==> config.mk <==
export PLATFORM = asap7
export DESIGN_NAME = msf_encoder
export DESIGN_NICKNAME = d
export VERILOG_FILES = /design/src/rtl/msf_encoder.sv
export SDC_FILE = /design/constraint.sdc
export NUM_CORES = 1
export LEC_CHECK = 0
export BUFFER_PORTS_ARGS = -buffer_cell BUFx2_ASAP7_75t_R
export CORE_ASPECT_RATIO = 1.2
export CORE_MARGIN = 1
export CORE_UTILIZATION = 55
export CORNER = BC
export CTS_CLUSTER_DIAMETER = 15
export DETAILED_ROUTE_END_ITERATION = 8
export PLACE_DENSITY = 0.81
export SKIP_LAST_GASP = 1
export SYNTH_ARGS = -nofsm -noshare
export SYNTH_HDL_FRONTEND = slang
export SYNTH_SLANG_ARGS = --single-unit
==> constraint.sdc <==
# times in ps, capacitances in fF
create_clock -name clk_i -period 313 [get_ports clk_i]
set_clock_uncertainty 15 [all_clocks]
set_input_delay 15.65 -clock clk_i [delete_from_list [all_inputs] [get_ports clk_i]]
set_output_delay 15.65 -clock clk_i [all_outputs]
set_load 0.5 [all_outputs]
==> src/rtl/msf_encoder.sv <==
// MSF time-code modulator: slot/second counters, pending and frame
// registers, and a registered carrier on/off decode.
module msf_encoder #(
    parameter int CYCLES_PER_100MS = 1000
) (
    input  logic       clk_i,
    input  logic       rst_i,
    input  logic       load_i,
    input  logic [3:0] year_h_i,
    input  logic [3:0] year_l_i,
    input  logic       month_h_i,
    input  logic [3:0] month_l_i,
    input  logic [1:0] day_h_i,
    input  logic [3:0] day_l_i,
    input  logic [2:0] dow_i,
    input  logic [1:0] hour_h_i,
    input  logic [3:0] hour_l_i,
    input  logic [2:0] minute_h_i,
    input  logic [3:0] minute_l_i,
    input  logic       bst_i,
    output logic       data_o,
    output logic [5:0] second_o,
    output logic       frame_start_o
);

    localparam int CW = $clog2(CYCLES_PER_100MS);
    localparam logic [CW-1:0] CYC_LAST = CW'(CYCLES_PER_100MS - 1);

    logic [CW-1:0] cyc_q, cyc_d;
    logic [3:0]    slot_q, slot_d;
    logic [5:0]    sec_q, sec_d;
    logic [35:0]   pend_q, pend_d;
    logic [35:0]   frm_q, frm_d;
    logic          data_q, data_d;

    logic          cyc_wrap;
    logic          slot_wrap;
    logic          at_start;
    logic [35:0]   in_vec;
    logic [0:59]   a_bits;
    logic [0:59]   b_bits;
    logic          p_year, p_date, p_dow, p_time;

    assign in_vec = {year_h_i, year_l_i, month_h_i, month_l_i,
                     day_h_i, day_l_i, dow_i, hour_h_i, hour_l_i,
                     minute_h_i, minute_l_i, bst_i};

    assign cyc_wrap  = (cyc_q == CYC_LAST);
    assign slot_wrap = cyc_wrap && (slot_q == 4'd9);
    assign at_start  = (cyc_q == '0) && (slot_q == 4'd0) && (sec_q == 6'd0);

    always_comb begin
        cyc_d  = cyc_wrap ? '0 : cyc_q + 1'b1;
        slot_d = slot_q;
        sec_d  = sec_q;
        if (cyc_wrap) begin
            slot_d = (slot_q == 4'd9) ? 4'd0 : slot_q + 4'd1;
        end
        if (slot_wrap) begin
            sec_d = (sec_q == 6'd59) ? 6'd0 : sec_q + 6'd1;
        end
    end

    // A load coinciding with the frame copy feeds straight through pend_d.
    assign pend_d = load_i ? in_vec : pend_q;
    assign frm_d  = at_start ? pend_d : frm_q;

    assign a_bits = {17'd0, frm_q[35:1], 8'b0111_1110};

    assign p_year = ~^a_bits[17:24];
    assign p_date = ~^a_bits[25:35];
    assign p_dow  = ~^a_bits[36:38];
    assign p_time = ~^a_bits[39:51];

    assign b_bits = {54'd0, p_year, p_date, p_dow, p_time, frm_q[0], 1'b0};

    always_comb begin
        data_d = 1'b0;
        if (sec_q == 6'd0) begin
            data_d = (slot_q < 4'd5);
        end else begin
            case (slot_q)
                4'd0:    data_d = 1'b1;
                4'd1:    data_d = a_bits[sec_q];
                4'd2:    data_d = b_bits[sec_q];
                default: data_d = 1'b0;
            endcase
        end
    end

    always_ff @(posedge clk_i) begin
        if (rst_i) begin
            cyc_q  <= '0;
            slot_q <= 4'd0;
            sec_q  <= 6'd0;
            pend_q <= '0;
            frm_q  <= '0;
            data_q <= 1'b0;
        end else begin
            cyc_q  <= cyc_d;
            slot_q <= slot_d;
            sec_q  <= sec_d;
            pend_q <= pend_d;
            frm_q  <= frm_d;
            data_q <= data_d;
        end
    end

    assign data_o        = data_q;
    assign second_o      = sec_q;
    assign frame_start_o = at_start && !rst_i;

endmodule

==> flow_results.xml, run 1 <==
<?xml version="1.0" encoding="UTF-8"?>
<metrics>
  <group name="sta">
    <metric name="timing.setup.tns" unit="ps">0</metric>
    <metric name="final.period_utilization" unit="">0.926</metric>
    <metric name="max_slew_margin" unit="">0.678</metric>
    <metric name="max_freq" unit="MHz">3450</metric>
    <metric name="drv_slew" unit="">0</metric>
    <metric name="grt_setup_unrepaired" unit="">no</metric>
    <metric name="report.final.setup_viol" unit="">0</metric>
    <metric name="worst_slew_pin_slew" unit="ps">103</metric>
    <metric name="final_period_minus_worst_setup_slack" unit="ps">290</metric>
    <metric name="setup_slack_after_layout" unit="ps">23.2</metric>
    <metric name="timing.final.hold_violations" unit="">0</metric>
  </group>
  <group name="power">
    <metric name="p_int" unit="µW">786</metric>
    <metric name="seq_power_share" unit="">0.491</metric>
    <metric name="power.ir.vdd_worst" unit="mV">5.20</metric>
    <metric name="combPwrFrac" unit="">0.275</metric>
    <metric name="clock_power_share" unit="">0.234</metric>
    <metric name="sw_frac_of_total" unit="">0.258</metric>
    <metric name="power.density" unit="nW/µm²">13300</metric>
    <metric name="power.static_leakage" unit="µW">0.0503</metric>
    <metric name="p_sw" unit="µW">273</metric>
  </group>
  <group name="routing">
    <metric name="drt.antenna.violating_nets" unit="">0</metric>
    <metric name="detail_route.vias_per_cell" unit="">6.51</metric>
    <metric name="num_vias" unit="">4666</metric>
    <metric name="routed_wirelength" unit="µm">1150</metric>
    <metric name="drt-wirelength-per-cell" unit="µm">1.60</metric>
    <metric name="drt-initial-drc-count" unit="">101</metric>
    <metric name="post-route-drc-count" unit="">0</metric>
    <metric name="drt_pre_antenna_iters" unit="">4</metric>
  </group>
  <group name="setup_path">
    <metric name="launching_point_of_the_worst_reg2reg_path" unit="">slot_q[2]$_SDFFE_PP0P_</metric>
    <metric name="worst_setup_path_startpoint" unit="">second_o[3]$_SDFFE_PP0P_</metric>
    <metric name="required_time_at_the_worst_slack_endpoint" unit="ps">282</metric>
    <metric name="slowest_stage" unit="">DFFHQNx1</metric>
    <metric name="arrival" unit="ps">259</metric>
    <metric name="highest_fanout_seen_on_the_critical_path" unit="">16</metric>
    <metric name="critical_path.max_stage_delay" unit="ps">58</metric>
    <metric name="timing.critical_path.mode_cell" unit="">AND3x1</metric>
    <metric name="criticalPathCategory" unit="">register to primary output</metric>
    <metric name="critical_path.endpoint_type" unit="">primary output</metric>
    <metric name="critical_path.cell_chain" unit="">AND2x2 -&gt; AND5x1 -&gt; AND3x1 -&gt; BUFx3 -&gt; AND3x1 -&gt; BUFx2</metric>
    <metric name="crit_path_launch_type" unit="">register</metric>
  </group>
  <group name="yosys">
    <metric name="synthDominantCellAreaShare" unit="">0.394</metric>
    <metric name="fraction_of_the_mapped_netlist_area_in_compound_gates" unit="">0.217</metric>
    <metric name="synth_most_common_cell" unit="">DFFHQNx1</metric>
    <metric name="synth_warnings" unit="">1</metric>
    <metric name="synth_xor_area_frac" unit="">0.0841</metric>
    <metric name="yosysTopAreaCell" unit="">DFFHQNx1</metric>
    <metric name="async_flop_share" unit="">0</metric>
    <metric name="arithmetic_cell_share_of_the_synthesized_area_counting_full_adders_half_adders_and_majority_gates" unit="">0</metric>
    <metric name="postSynthNetCount" unit="">554</metric>
    <metric name="netlist_instances" unit="">515</metric>
    <metric name="yosys_register_bits" unit="">93</metric>
    <metric name="ys_types" unit="">31</metric>
    <metric name="synth.top_cells.by_area" unit="">DFFHQNx1 39%, OA211x2 8.6%, AO21x1 7.2%</metric>
    <metric name="synth_area_per_cell" unit="µm²">0.134</metric>
    <metric name="synth.yosys.seq_area_share" unit="">0.394</metric>
    <metric name="dominantRegCellSynth" unit="">DFFHQNx1</metric>
    <metric name="synthSimpleGateAreaFrac" unit="">0.238</metric>
    <metric name="synth_comb_area_leader" unit="">simple AND/OR/NAND/NOR gates</metric>
    <metric name="post_synth_most_frequent_cells" unit="">93 x DFFHQNx1, 57 x AO21x1, 51 x OA211x2</metric>
    <metric name="post_synth_instance_area" unit="µm²">68.9</metric>
  </group>
  <group name="status">
    <metric name="status" unit="">finished, final reports clean</metric>
  </group>
  <group name="grt">
    <metric name="grt.total_usage" unit="">0.0820</metric>
    <metric name="overflow" unit="">0</metric>
    <metric name="maximum_number_of_pins_on_one_net_before_global_route_repair" unit="">36</metric>
    <metric name="grt_pass1_wl" unit="µm">1930</metric>
    <metric name="grt_pass1_vias" unit="">4627</metric>
  </group>
  <group name="finish">
    <metric name="layout-drive-gt1-share" unit="">0.490</metric>
    <metric name="num_antenna_cells" unit="">0</metric>
    <metric name="final_design_area_no_fill" unit="µm²">79.8</metric>
    <metric name="area.growth.synth_to_final" unit="%">15.9</metric>
    <metric name="final-instance-count-excl-fill" unit="">717</metric>
    <metric name="final_layout_fill_cell_count" unit="">636</metric>
    <metric name="fin_nets" unit="">663</metric>
  </group>
  <group name="cts">
    <metric name="cts_max_path_buffers" unit="">2</metric>
    <metric name="cts_tree" unit="">done</metric>
    <metric name="clock_sink_count" unit="">93</metric>
    <metric name="post_cts_resized" unit="">0</metric>
    <metric name="cts.repair_timing.setup_buffer_count" unit="">0</metric>
    <metric name="skew_pair_late_insertion_delay" unit="ps">48</metric>
    <metric name="numCtsBuffers" unit="">9</metric>
    <metric name="number_of_h_tree_levels" unit="">3</metric>
    <metric name="worst_setup_hold_path_clk_slew" unit="ps">20</metric>
    <metric name="clock-root-buffer" unit="">BUFx4</metric>
    <metric name="cts_hold_buffers" unit="">76</metric>
  </group>
  <group name="placement">
    <metric name="io_buffer_count" unit="">46</metric>
    <metric name="place_inst" unit="">624</metric>
    <metric name="placed_cell_area" unit="µm²">72.6</metric>
    <metric name="gp_congestion" unit="">0.623</metric>
    <metric name="post_dp_hpwl" unit="µm">806</metric>
    <metric name="post-place-ws" unit="ps">54.7</metric>
  </group>
  <group name="worst_hold_path">
    <metric name="hold_path.class" unit="">input port to register</metric>
    <metric name="hold_path.startpoint" unit="">minute_h_i[1]</metric>
  </group>
  <group name="job">
    <metric name="drv.max_cap_violation_count" unit="">0</metric>
  </group>
  <group name="floorplan">
    <metric name="rows" unit="">45</metric>
    <metric name="die-width" unit="µm">12.2</metric>
    <metric name="die_y" unit="µm">14.3</metric>
    <metric name="floorplan.initialDensity" unit="">0.558</metric>
    <metric name="die_area" unit="µm²">174</metric>
    <metric name="pin_count" unit="">47</metric>
    <metric name="core_area" unit="µm²">123</metric>
  </group>
</metrics>
-- power groups by stage --
stage                     registers, µW  logic [µW]  clock network, µW
final                               519         291                248
after global routing                521         303                263
after CTS                           520         290                251
after detailed placement            537         269                  0
after global placement              536         267                  0
after floorplan                     533         253                  0
-- cells in the final DEF (no fill, tap or decap), drive strengths merged, types with 9 or more instances in the layout --
cell type	netlist	routed
AND3	12	12
NAND2	45	45
AO21	57	57
DFFHQN	93	93
BUF	37	148
INV	28	29
XNOR2	28	28
AND2	47	47
OA21	12	12
NOR2	45	45
OAI21	9	9
OA211	51	51
-- cells by family after synthesis --
group           after synthesis
flops                        93
simple gates                181
xor+xnor                     36
compound gates              140
buf+inv                      65
-- worst max-delay path, delay by kind of cell (launching register included) --
family	cells	cell delay, ps
and+or+nand+nor	4	110
buffers and inverters	2	40
DFF	1	58
-- state kept, by name (all words and copies together) (netlist names) --
register,count
second_o,6
pend_q,36
frm_q,36
cyc_q,10
slot_q,4
data_o,1
-- layout make-up --
| cell class | instances | area (µm²) | share of cell area |
|---|---|---|---|
| well taps | 90 | 2.62 | 0.0329 |
| repair buffers | 135 | 10.2 | 0.128 |
| clock buffers | 13 | 1.41 | 0.0177 |
| inverters | 28 | 1.22 | 0.0153 |
| multi-input cells | 357 | 37.1 | 0.465 |
| clock inverters | 1 | 0.0729 | 0.000913 |
| flip-flops and latches | 93 | 27.1 | 0.340 |
-- stage by stage --
step | total power (µW) | utilization | hold slack [ps]
floorplan | 787 | - | -4.62
global placement | 803 | 0.588 | 15.8
detailed placement | 806 | 0.588 | 16.6
CTS | 1060 | 0.645 | 0.501
global route | 1090 | 0.647 | 0.188
finish | 1060 | 0.647 | 0.957
-- routing by layer --
layer | vias up | wire, µm | global-route usage
M1 | 1962 | - | -
M2 | 2459 | 431 | 0.173
M3 | 206 | 583 | 0.171
M4 | 39 | 82 | 0.0240
M5 | 0 | 48 | 0.0304
M6 | 0 | 0 | 0
M7 | - | 0 | 0
-- path summary, 6_finish.rpt --
check | slack [ps] | to | depth (start not counted)
min reg2reg | 34 | cyc_q[2]$_SDFF_PP0_ | 2
max reg2reg | 52 | frm_q[0]$_SDFFE_PP0P_ | 7
max | 23 | frame_start_o | 6
min | 1 | pend_q[6]$_SDFF_PP0_ | 5
(Power assumes the default switching activity.)
==> run 2, diff against run 1 <==
--- a/config.mk
+++ b/config.mk
@@ -5,7 +5,7 @@
 export SDC_FILE = /design/constraint.sdc
 export NUM_CORES = 1
 export LEC_CHECK = 0
-export BUFFER_PORTS_ARGS = -buffer_cell BUFx2_ASAP7_75t_R
+export BUFFER_PORTS_ARGS = -buffer_cell BUFx4_ASAP7_75t_R
 export CORE_ASPECT_RATIO = 1.2
 export CORE_MARGIN = 1
 export CORE_UTILIZATION = 55
==> flow_results.xml, run 2 (synthesis gave the netlist of run 1 again) <==
<?xml version="1.0" encoding="UTF-8"?>
<metrics>
  <group name="status">
    <metric name="status" unit="">finished, final reports clean</metric>
  </group>
  <group name="floorplan">
    <metric name="die_area" unit="µm²">174</metric>
    <metric name="die-width" unit="µm">12.2</metric>
    <metric name="floorplan.initialDensity" unit="">0.558</metric>
    <metric name="rows" unit="">45</metric>
    <metric name="pin_count" unit="">47</metric>
    <metric name="core_area" unit="µm²">123</metric>
    <metric name="die_y" unit="µm">14.3</metric>
  </group>
  <group name="cts">
    <metric name="skew_pair_late_insertion_delay" unit="ps">50</metric>
    <metric name="clock_sink_count" unit="">93</metric>
    <metric name="worst_setup_hold_path_clk_slew" unit="ps">21</metric>
    <metric name="post_cts_resized" unit="">0</metric>
    <metric name="cts_hold_buffers" unit="">76</metric>
    <metric name="number_of_h_tree_levels" unit="">3</metric>
    <metric name="numCtsBuffers" unit="">9</metric>
    <metric name="clock-root-buffer" unit="">BUFx4</metric>
    <metric name="cts.repair_timing.setup_buffer_count" unit="">0</metric>
    <metric name="cts_tree" unit="">done</metric>
    <metric name="cts_max_path_buffers" unit="">2</metric>
  </group>
  <group name="sta">
    <metric name="grt_setup_unrepaired" unit="">no</metric>
    <metric name="drv_slew" unit="">0</metric>
    <metric name="worst_slew_pin_slew" unit="ps">152</metric>
    <metric name="final_period_minus_worst_setup_slack" unit="ps">295</metric>
    <metric name="timing.setup.tns" unit="ps">0</metric>
    <metric name="report.final.setup_viol" unit="">0</metric>
    <metric name="setup_slack_after_layout" unit="ps">18.2</metric>
    <metric name="final.period_utilization" unit="">0.942</metric>
    <metric name="max_slew_margin" unit="">0.526</metric>
    <metric name="timing.final.hold_violations" unit="">0</metric>
    <metric name="max_freq" unit="MHz">3390</metric>
  </group>
  <group name="routing">
    <metric name="drt-wirelength-per-cell" unit="µm">1.58</metric>
    <metric name="routed_wirelength" unit="µm">1130</metric>
    <metric name="drt_pre_antenna_iters" unit="">4</metric>
    <metric name="detail_route.vias_per_cell" unit="">6.60</metric>
    <metric name="post-route-drc-count" unit="">0</metric>
    <metric name="drt.antenna.violating_nets" unit="">0</metric>
    <metric name="drt-initial-drc-count" unit="">103</metric>
    <metric name="num_vias" unit="">4704</metric>
  </group>
  <group name="worst_hold_path">
    <metric name="hold_path.class" unit="">input port to register</metric>
  </group>
  <group name="setup_path">
    <metric name="slowest_stage" unit="">DFFHQNx1</metric>
    <metric name="critical_path.max_stage_delay" unit="ps">59</metric>
    <metric name="critical_path.cell_chain" unit="">AND2x2 -&gt; AND5x1 -&gt; AND3x1 -&gt; BUFx3 -&gt; AND3x1 -&gt; BUFx4</metric>
    <metric name="crit_path_launch_type" unit="">register</metric>
    <metric name="arrival" unit="ps">264</metric>
    <metric name="criticalPathCategory" unit="">register to primary output</metric>
    <metric name="required_time_at_the_worst_slack_endpoint" unit="ps">282</metric>
    <metric name="worst_case_register_to_register_setup_slack" unit="ps">36</metric>
    <metric name="critical_path.endpoint_type" unit="">primary output</metric>
    <metric name="highest_fanout_seen_on_the_critical_path" unit="">16</metric>
    <metric name="timing.critical_path.mode_cell" unit="">AND3x1</metric>
  </group>
  <group name="finish">
    <metric name="layout-drive-gt1-share" unit="">0.486</metric>
    <metric name="layout.cells.most_common" unit="">DFFHQNx1</metric>
    <metric name="largest_registers_ranked_by_flip_flop_count" unit="">frm_q x36, pend_q x36, cyc_q x10</metric>
    <metric name="num_antenna_cells" unit="">0</metric>
    <metric name="fin_nets" unit="">660</metric>
    <metric name="final_util" unit="">0.653</metric>
    <metric name="final_design_area_no_fill" unit="µm²">80.6</metric>
    <metric name="area.growth.synth_to_final" unit="%">17.0</metric>
    <metric name="commonest_cells_after_routing_fill_and_taps_aside" unit="">93 x DFFHQNx1, 77 x BUFx2, 57 x AO21x1</metric>
  </group>
  <group name="placement">
    <metric name="post-place-ws" unit="ps">39.2</metric>
    <metric name="io_buffer_count" unit="">46</metric>
    <metric name="gp_congestion" unit="">0.624</metric>
    <metric name="placed_cell_area" unit="µm²">73.8</metric>
    <metric name="post_dp_hpwl" unit="µm">778</metric>
  </group>
  <group name="grt">
    <metric name="maximum_number_of_pins_on_one_net_before_global_route_repair" unit="">73</metric>
    <metric name="overflow" unit="">0</metric>
    <metric name="grt.total_usage" unit="">0.0834</metric>
    <metric name="grt_pass1_vias" unit="">4652</metric>
    <metric name="grt_pass1_wl" unit="µm">1970</metric>
  </group>
  <group name="power">
    <metric name="power.density" unit="nW/µm²">12900</metric>
    <metric name="power.static_leakage" unit="µW">0.0515</metric>
    <metric name="power.ir.vdd_worst" unit="mV">4.86</metric>
  </group>
  <group name="job">
    <metric name="drv.max_cap_violation_count" unit="">0</metric>
  </group>
</metrics>
run 2: worst paths after layout:
check / startpoint / end / depth (start not counted)
worst max register to register: second_o[0]$_SDFFE_PP0P_ / data_o$_SDFF_PP0_ / 6
worst min-delay path: month_h_i / pend_q[27]$_SDFF_PP0_ / 5
worst min register to register: cyc_q[7]$_SDFF_PP0_ / cyc_q[7]$_SDFF_PP0_ / 2
worst max-delay path: second_o[3]$_SDFFE_PP0P_ / frame_start_o / 6
run 2: power breakdown:
group          total (µW)  switching (µW)  internal, µW
logic                 296             103           193
clock network         226             142          84.1
registers             520            29.0           491
run 2: through the flow:
stage | hold WS [ps] | std cells | total power (µW)
2_1_floorplan | -4.62 | 515 | 787
4_1_cts | 3.33 | 713 | 1050
6_report | 4.04 | 713 | 1040
3_3_place_gp | 17.1 | 624 | 809
5_1_grt | 2.54 | 713 | 1070
3_5_place_dp | 17.2 | 624 | 811
run 2: cell type report:
class                           instances  area, µm²
Inverter                               28       1.22
Clock buffer                           11       1.11
Fill cell                             655       42.8
Timing Repair Buffer                  132       11.2
Sequential cell                        93       27.1
Tap cell                               90       2.62
Multi-Input combinational cell        357       37.1
Clock inverter                          2      0.146
run 2: worst max-delay path, delay by kind of cell (launching register included):
family,cells,cell delay (ps)
buffers and inverters,2,44
flip-flops,1,59
AND/OR/NAND/NOR,4,108
run 2: metal layers:
layer / global-route usage / vias up / wire [µm]
M2: 0.179 / 2504 / 434
M6: 0 / 0 / 0
M4: 0.0231 / 46 / 73
M5: 0.0355 / 0 / 48
M3: 0.169 / 199 / 573
M1: - / 1955 / -
M7: 0 / - / 0
==> run 3, diff against run 2 <==
==> config.mk (replaced) <==
export PLATFORM = asap7
export DESIGN_NAME = msf_encoder
export DESIGN_NICKNAME = d
export VERILOG_FILES = /design/src/rtl/msf_encoder.sv
export SDC_FILE = /design/constraint.sdc
export NUM_CORES = 1
export LEC_CHECK = 0
export CORE_ASPECT_RATIO = 1.2
export CORE_MARGIN = 1
export CORE_UTILIZATION = 55
export CORNER = BC
export CTS_CLUSTER_DIAMETER = 15
export DETAILED_ROUTE_END_ITERATION = 8
export DONT_BUFFER_PORTS = 1
export PLACE_DENSITY = 0.78
export SKIP_LAST_GASP = 1
export SYNTH_ARGS = -nofsm -noshare
export SYNTH_HDL_FRONTEND = slang
export SYNTH_SLANG_ARGS = --single-unit
export TNS_END_PERCENT = 10
==> flow_results.xml, run 3 (synthesis gave the netlist of run 1 again) <==
<?xml version="1.0" encoding="UTF-8"?>
<metrics>
  <group name="grt">
    <metric name="grt_pass1_vias" unit="">4644</metric>
    <metric name="overflow" unit="">0</metric>
    <metric name="grt.total_usage" unit="">0.0837</metric>
    <metric name="grt_pass1_wl" unit="µm">1960</metric>
    <metric name="maximum_number_of_pins_on_one_net_before_global_route_repair" unit="">73</metric>
  </group>
  <group name="cts">
    <metric name="clock-root-buffer" unit="">BUFx4</metric>
    <metric name="clock_sink_count" unit="">93</metric>
    <metric name="cts_max_path_buffers" unit="">2</metric>
    <metric name="cts.repair_timing.setup_buffer_count" unit="">0</metric>
    <metric name="skew_pair_late_insertion_delay" unit="ps">50</metric>
    <metric name="cts_tree" unit="">done</metric>
    <metric name="numCtsBuffers" unit="">9</metric>
    <metric name="worst_setup_hold_path_clk_slew" unit="ps">21</metric>
    <metric name="number_of_h_tree_levels" unit="">3</metric>
    <metric name="cts_hold_buffers" unit="">119</metric>
    <metric name="post_cts_resized" unit="">0</metric>
  </group>
  <group name="worst_hold_path">
    <metric name="hold_path.class" unit="">input port to register</metric>
  </group>
  <group name="setup_path">
    <metric name="required_time_at_the_worst_slack_endpoint" unit="ps">282</metric>
    <metric name="highest_fanout_seen_on_the_critical_path" unit="">16</metric>
    <metric name="crit_path_launch_type" unit="">register</metric>
    <metric name="criticalPathCategory" unit="">register to primary output</metric>
    <metric name="arrival" unit="ps">247</metric>
    <metric name="critical_path.endpoint_type" unit="">primary output</metric>
  </group>
  <group name="sta">
    <metric name="report.final.setup_viol" unit="">0</metric>
    <metric name="timing.setup.tns" unit="ps">0</metric>
    <metric name="timing.final.hold_violations" unit="">0</metric>
    <metric name="final.period_utilization" unit="">0.889</metric>
    <metric name="drv_slew" unit="">0</metric>
    <metric name="final_period_minus_worst_setup_slack" unit="ps">278</metric>
    <metric name="worst_slew_pin_slew" unit="ps">136</metric>
    <metric name="max_freq" unit="MHz">3600</metric>
    <metric name="max_slew_margin" unit="">0.574</metric>
    <metric name="grt_setup_unrepaired" unit="">no</metric>
  </group>
  <group name="routing">
    <metric name="num_vias" unit="">4870</metric>
    <metric name="m2_length" unit="µm">466</metric>
    <metric name="m4_wirelength" unit="µm">74</metric>
    <metric name="drt_pre_antenna_iters" unit="">4</metric>
    <metric name="post-route-drc-count" unit="">0</metric>
    <metric name="drt-initial-drc-count" unit="">153</metric>
    <metric name="routed_wirelength" unit="µm">1230</metric>
    <metric name="detail_route.vias_per_cell" unit="">6.44</metric>
    <metric name="drt-wirelength-per-cell" unit="µm">1.63</metric>
    <metric name="detailroute.wirelength.m3" unit="µm">652</metric>
    <metric name="drt.antenna.violating_nets" unit="">0</metric>
  </group>
  <group name="placement">
    <metric name="io_buffer_count" unit="">0</metric>
    <metric name="post_dp_hpwl" unit="µm">773</metric>
    <metric name="place_inst" unit="">576</metric>
    <metric name="gp_congestion" unit="">0.599</metric>
  </group>
  <group name="floorplan">
    <metric name="die-width" unit="µm">12.2</metric>
    <metric name="die_area" unit="µm²">174</metric>
    <metric name="floorplan.initialDensity" unit="">0.558</metric>
    <metric name="pin_count" unit="">47</metric>
    <metric name="die_y" unit="µm">14.3</metric>
    <metric name="core_area" unit="µm²">123</metric>
    <metric name="rows" unit="">45</metric>
  </group>
  <group name="power">
    <metric name="p_sw" unit="µW">293</metric>
    <metric name="sw_frac_of_total" unit="">0.255</metric>
    <metric name="power.static_leakage" unit="µW">0.0525</metric>
    <metric name="combPwrFrac" unit="">0.265</metric>
    <metric name="p_int" unit="µW">856</metric>
    <metric name="clock_power_share" unit="">0.284</metric>
    <metric name="seq_power_share" unit="">0.452</metric>
    <metric name="power.density" unit="nW/µm²">13900</metric>
    <metric name="power.ir.vdd_worst" unit="mV">5.71</metric>
  </group>
  <group name="finish">
    <metric name="num_antenna_cells" unit="">0</metric>
    <metric name="layout-drive-gt1-share" unit="">0.520</metric>
    <metric name="final_layout_fill_cell_count" unit="">622</metric>
    <metric name="multi_input_area" unit="µm²">37.1</metric>
    <metric name="fin_nets" unit="">700</metric>
    <metric name="sequential_cell_area" unit="µm²">27.1</metric>
    <metric name="largest_registers_ranked_by_flip_flop_count" unit="">frm_q x36, pend_q x36, cyc_q x10</metric>
    <metric name="area.growth.synth_to_final" unit="%">20.5</metric>
    <metric name="layout.cells.most_common" unit="">BUFx2</metric>
    <metric name="commonest_cells_after_routing_fill_and_taps_aside" unit="">164 x BUFx2, 93 x DFFHQNx1, 57 x AO21x1</metric>
    <metric name="final-instance-count-excl-fill" unit="">756</metric>
  </group>
  <group name="status">
    <metric name="status" unit="">finished, final reports clean</metric>
  </group>
  <group name="job">
    <metric name="drv.max_cap_violation_count" unit="">0</metric>
  </group>
</metrics>
-- run 3: changes by cell type in the layout (fill, tap and decap cells not counted), sizes merged --
cell	before	now
INV	30	31
BUF	143	185
-- run 3: area by class of cell --
type | count | share of cell area
Tap cell | 90 | 0.0316
Clock inverter | 3 | 0.00299
Timing Repair Buffer | 172 | 0.153
Inverter | 28 | 0.0148
Sequential cell | 93 | 0.327
Clock buffer | 13 | 0.0234
Multi-Input combinational cell | 357 | 0.448
-- run 3: worst max-delay path, stage by stage, from the launching register on --
cell and delay [ps]:
DFFHQNx1 58, AND2x2 28, AND5x1 33, AND3x1 26
BUFx3 27, AND3x1 22
-- run 3: routing by layer --
layer / share of wire / vias to the layer above / track usage
M1: - / 2037 / -
M2: 0.38 / 2625 / 0.172
M3: 0.53 / 170 / 0.176
M4: 0.060 / 38 / 0.0247
M5: 0.032 / 0 / 0.0330
M6: 0 / 0 / 0
M7: 0 / - / 0
-- run 3: through the flow --
step | util | setup WS, ps | cell area [µm²] | total power [µW] | hold WS, ps
2_1_floorplan | - | 70.5 | 68.9 | 787 | -4.62
3_3_place_gp | 0.558 | 46.1 | 68.8 | 782 | -3.75
3_5_place_dp | 0.558 | 41.7 | 68.8 | 784 | -3.22
4_1_cts | 0.646 | 34.9 | 79.7 | 1130 | -12.0
5_1_grt | 0.672 | 28.4 | 82.9 | 1180 | 0.864
6_report | 0.672 | 34.9 | 82.9 | 1150 | 2.46
-- run 3: worst paths after layout --
| kind | startpoint | to | slack, ps | cells past startpoint |
|---|---|---|---|---|
| hold / removal | load_i | frm_q[18]$_SDFFE_PP0P_ | 2 | 4 |
| hold reg to reg | cyc_q[2]$_SDFF_PP0_ | cyc_q[2]$_SDFF_PP0_ | 35 | 2 |
| setup reg to reg | second_o[0]$_SDFFE_PP0P_ | data_o$_SDFF_PP0_ | 42 | 6 |
| setup / recovery | second_o[3]$_SDFFE_PP0P_ | frame_start_o | 35 | 5 |
-- run 3: power groups by stage --
stage	sequential (µW)	combinational (µW)	clock, µW
final	519	304	326
after global placement	536	246	0
after global routing	521	316	340
after detailed placement	536	247	0
after floorplan	533	253	0
after CTS	520	285	327
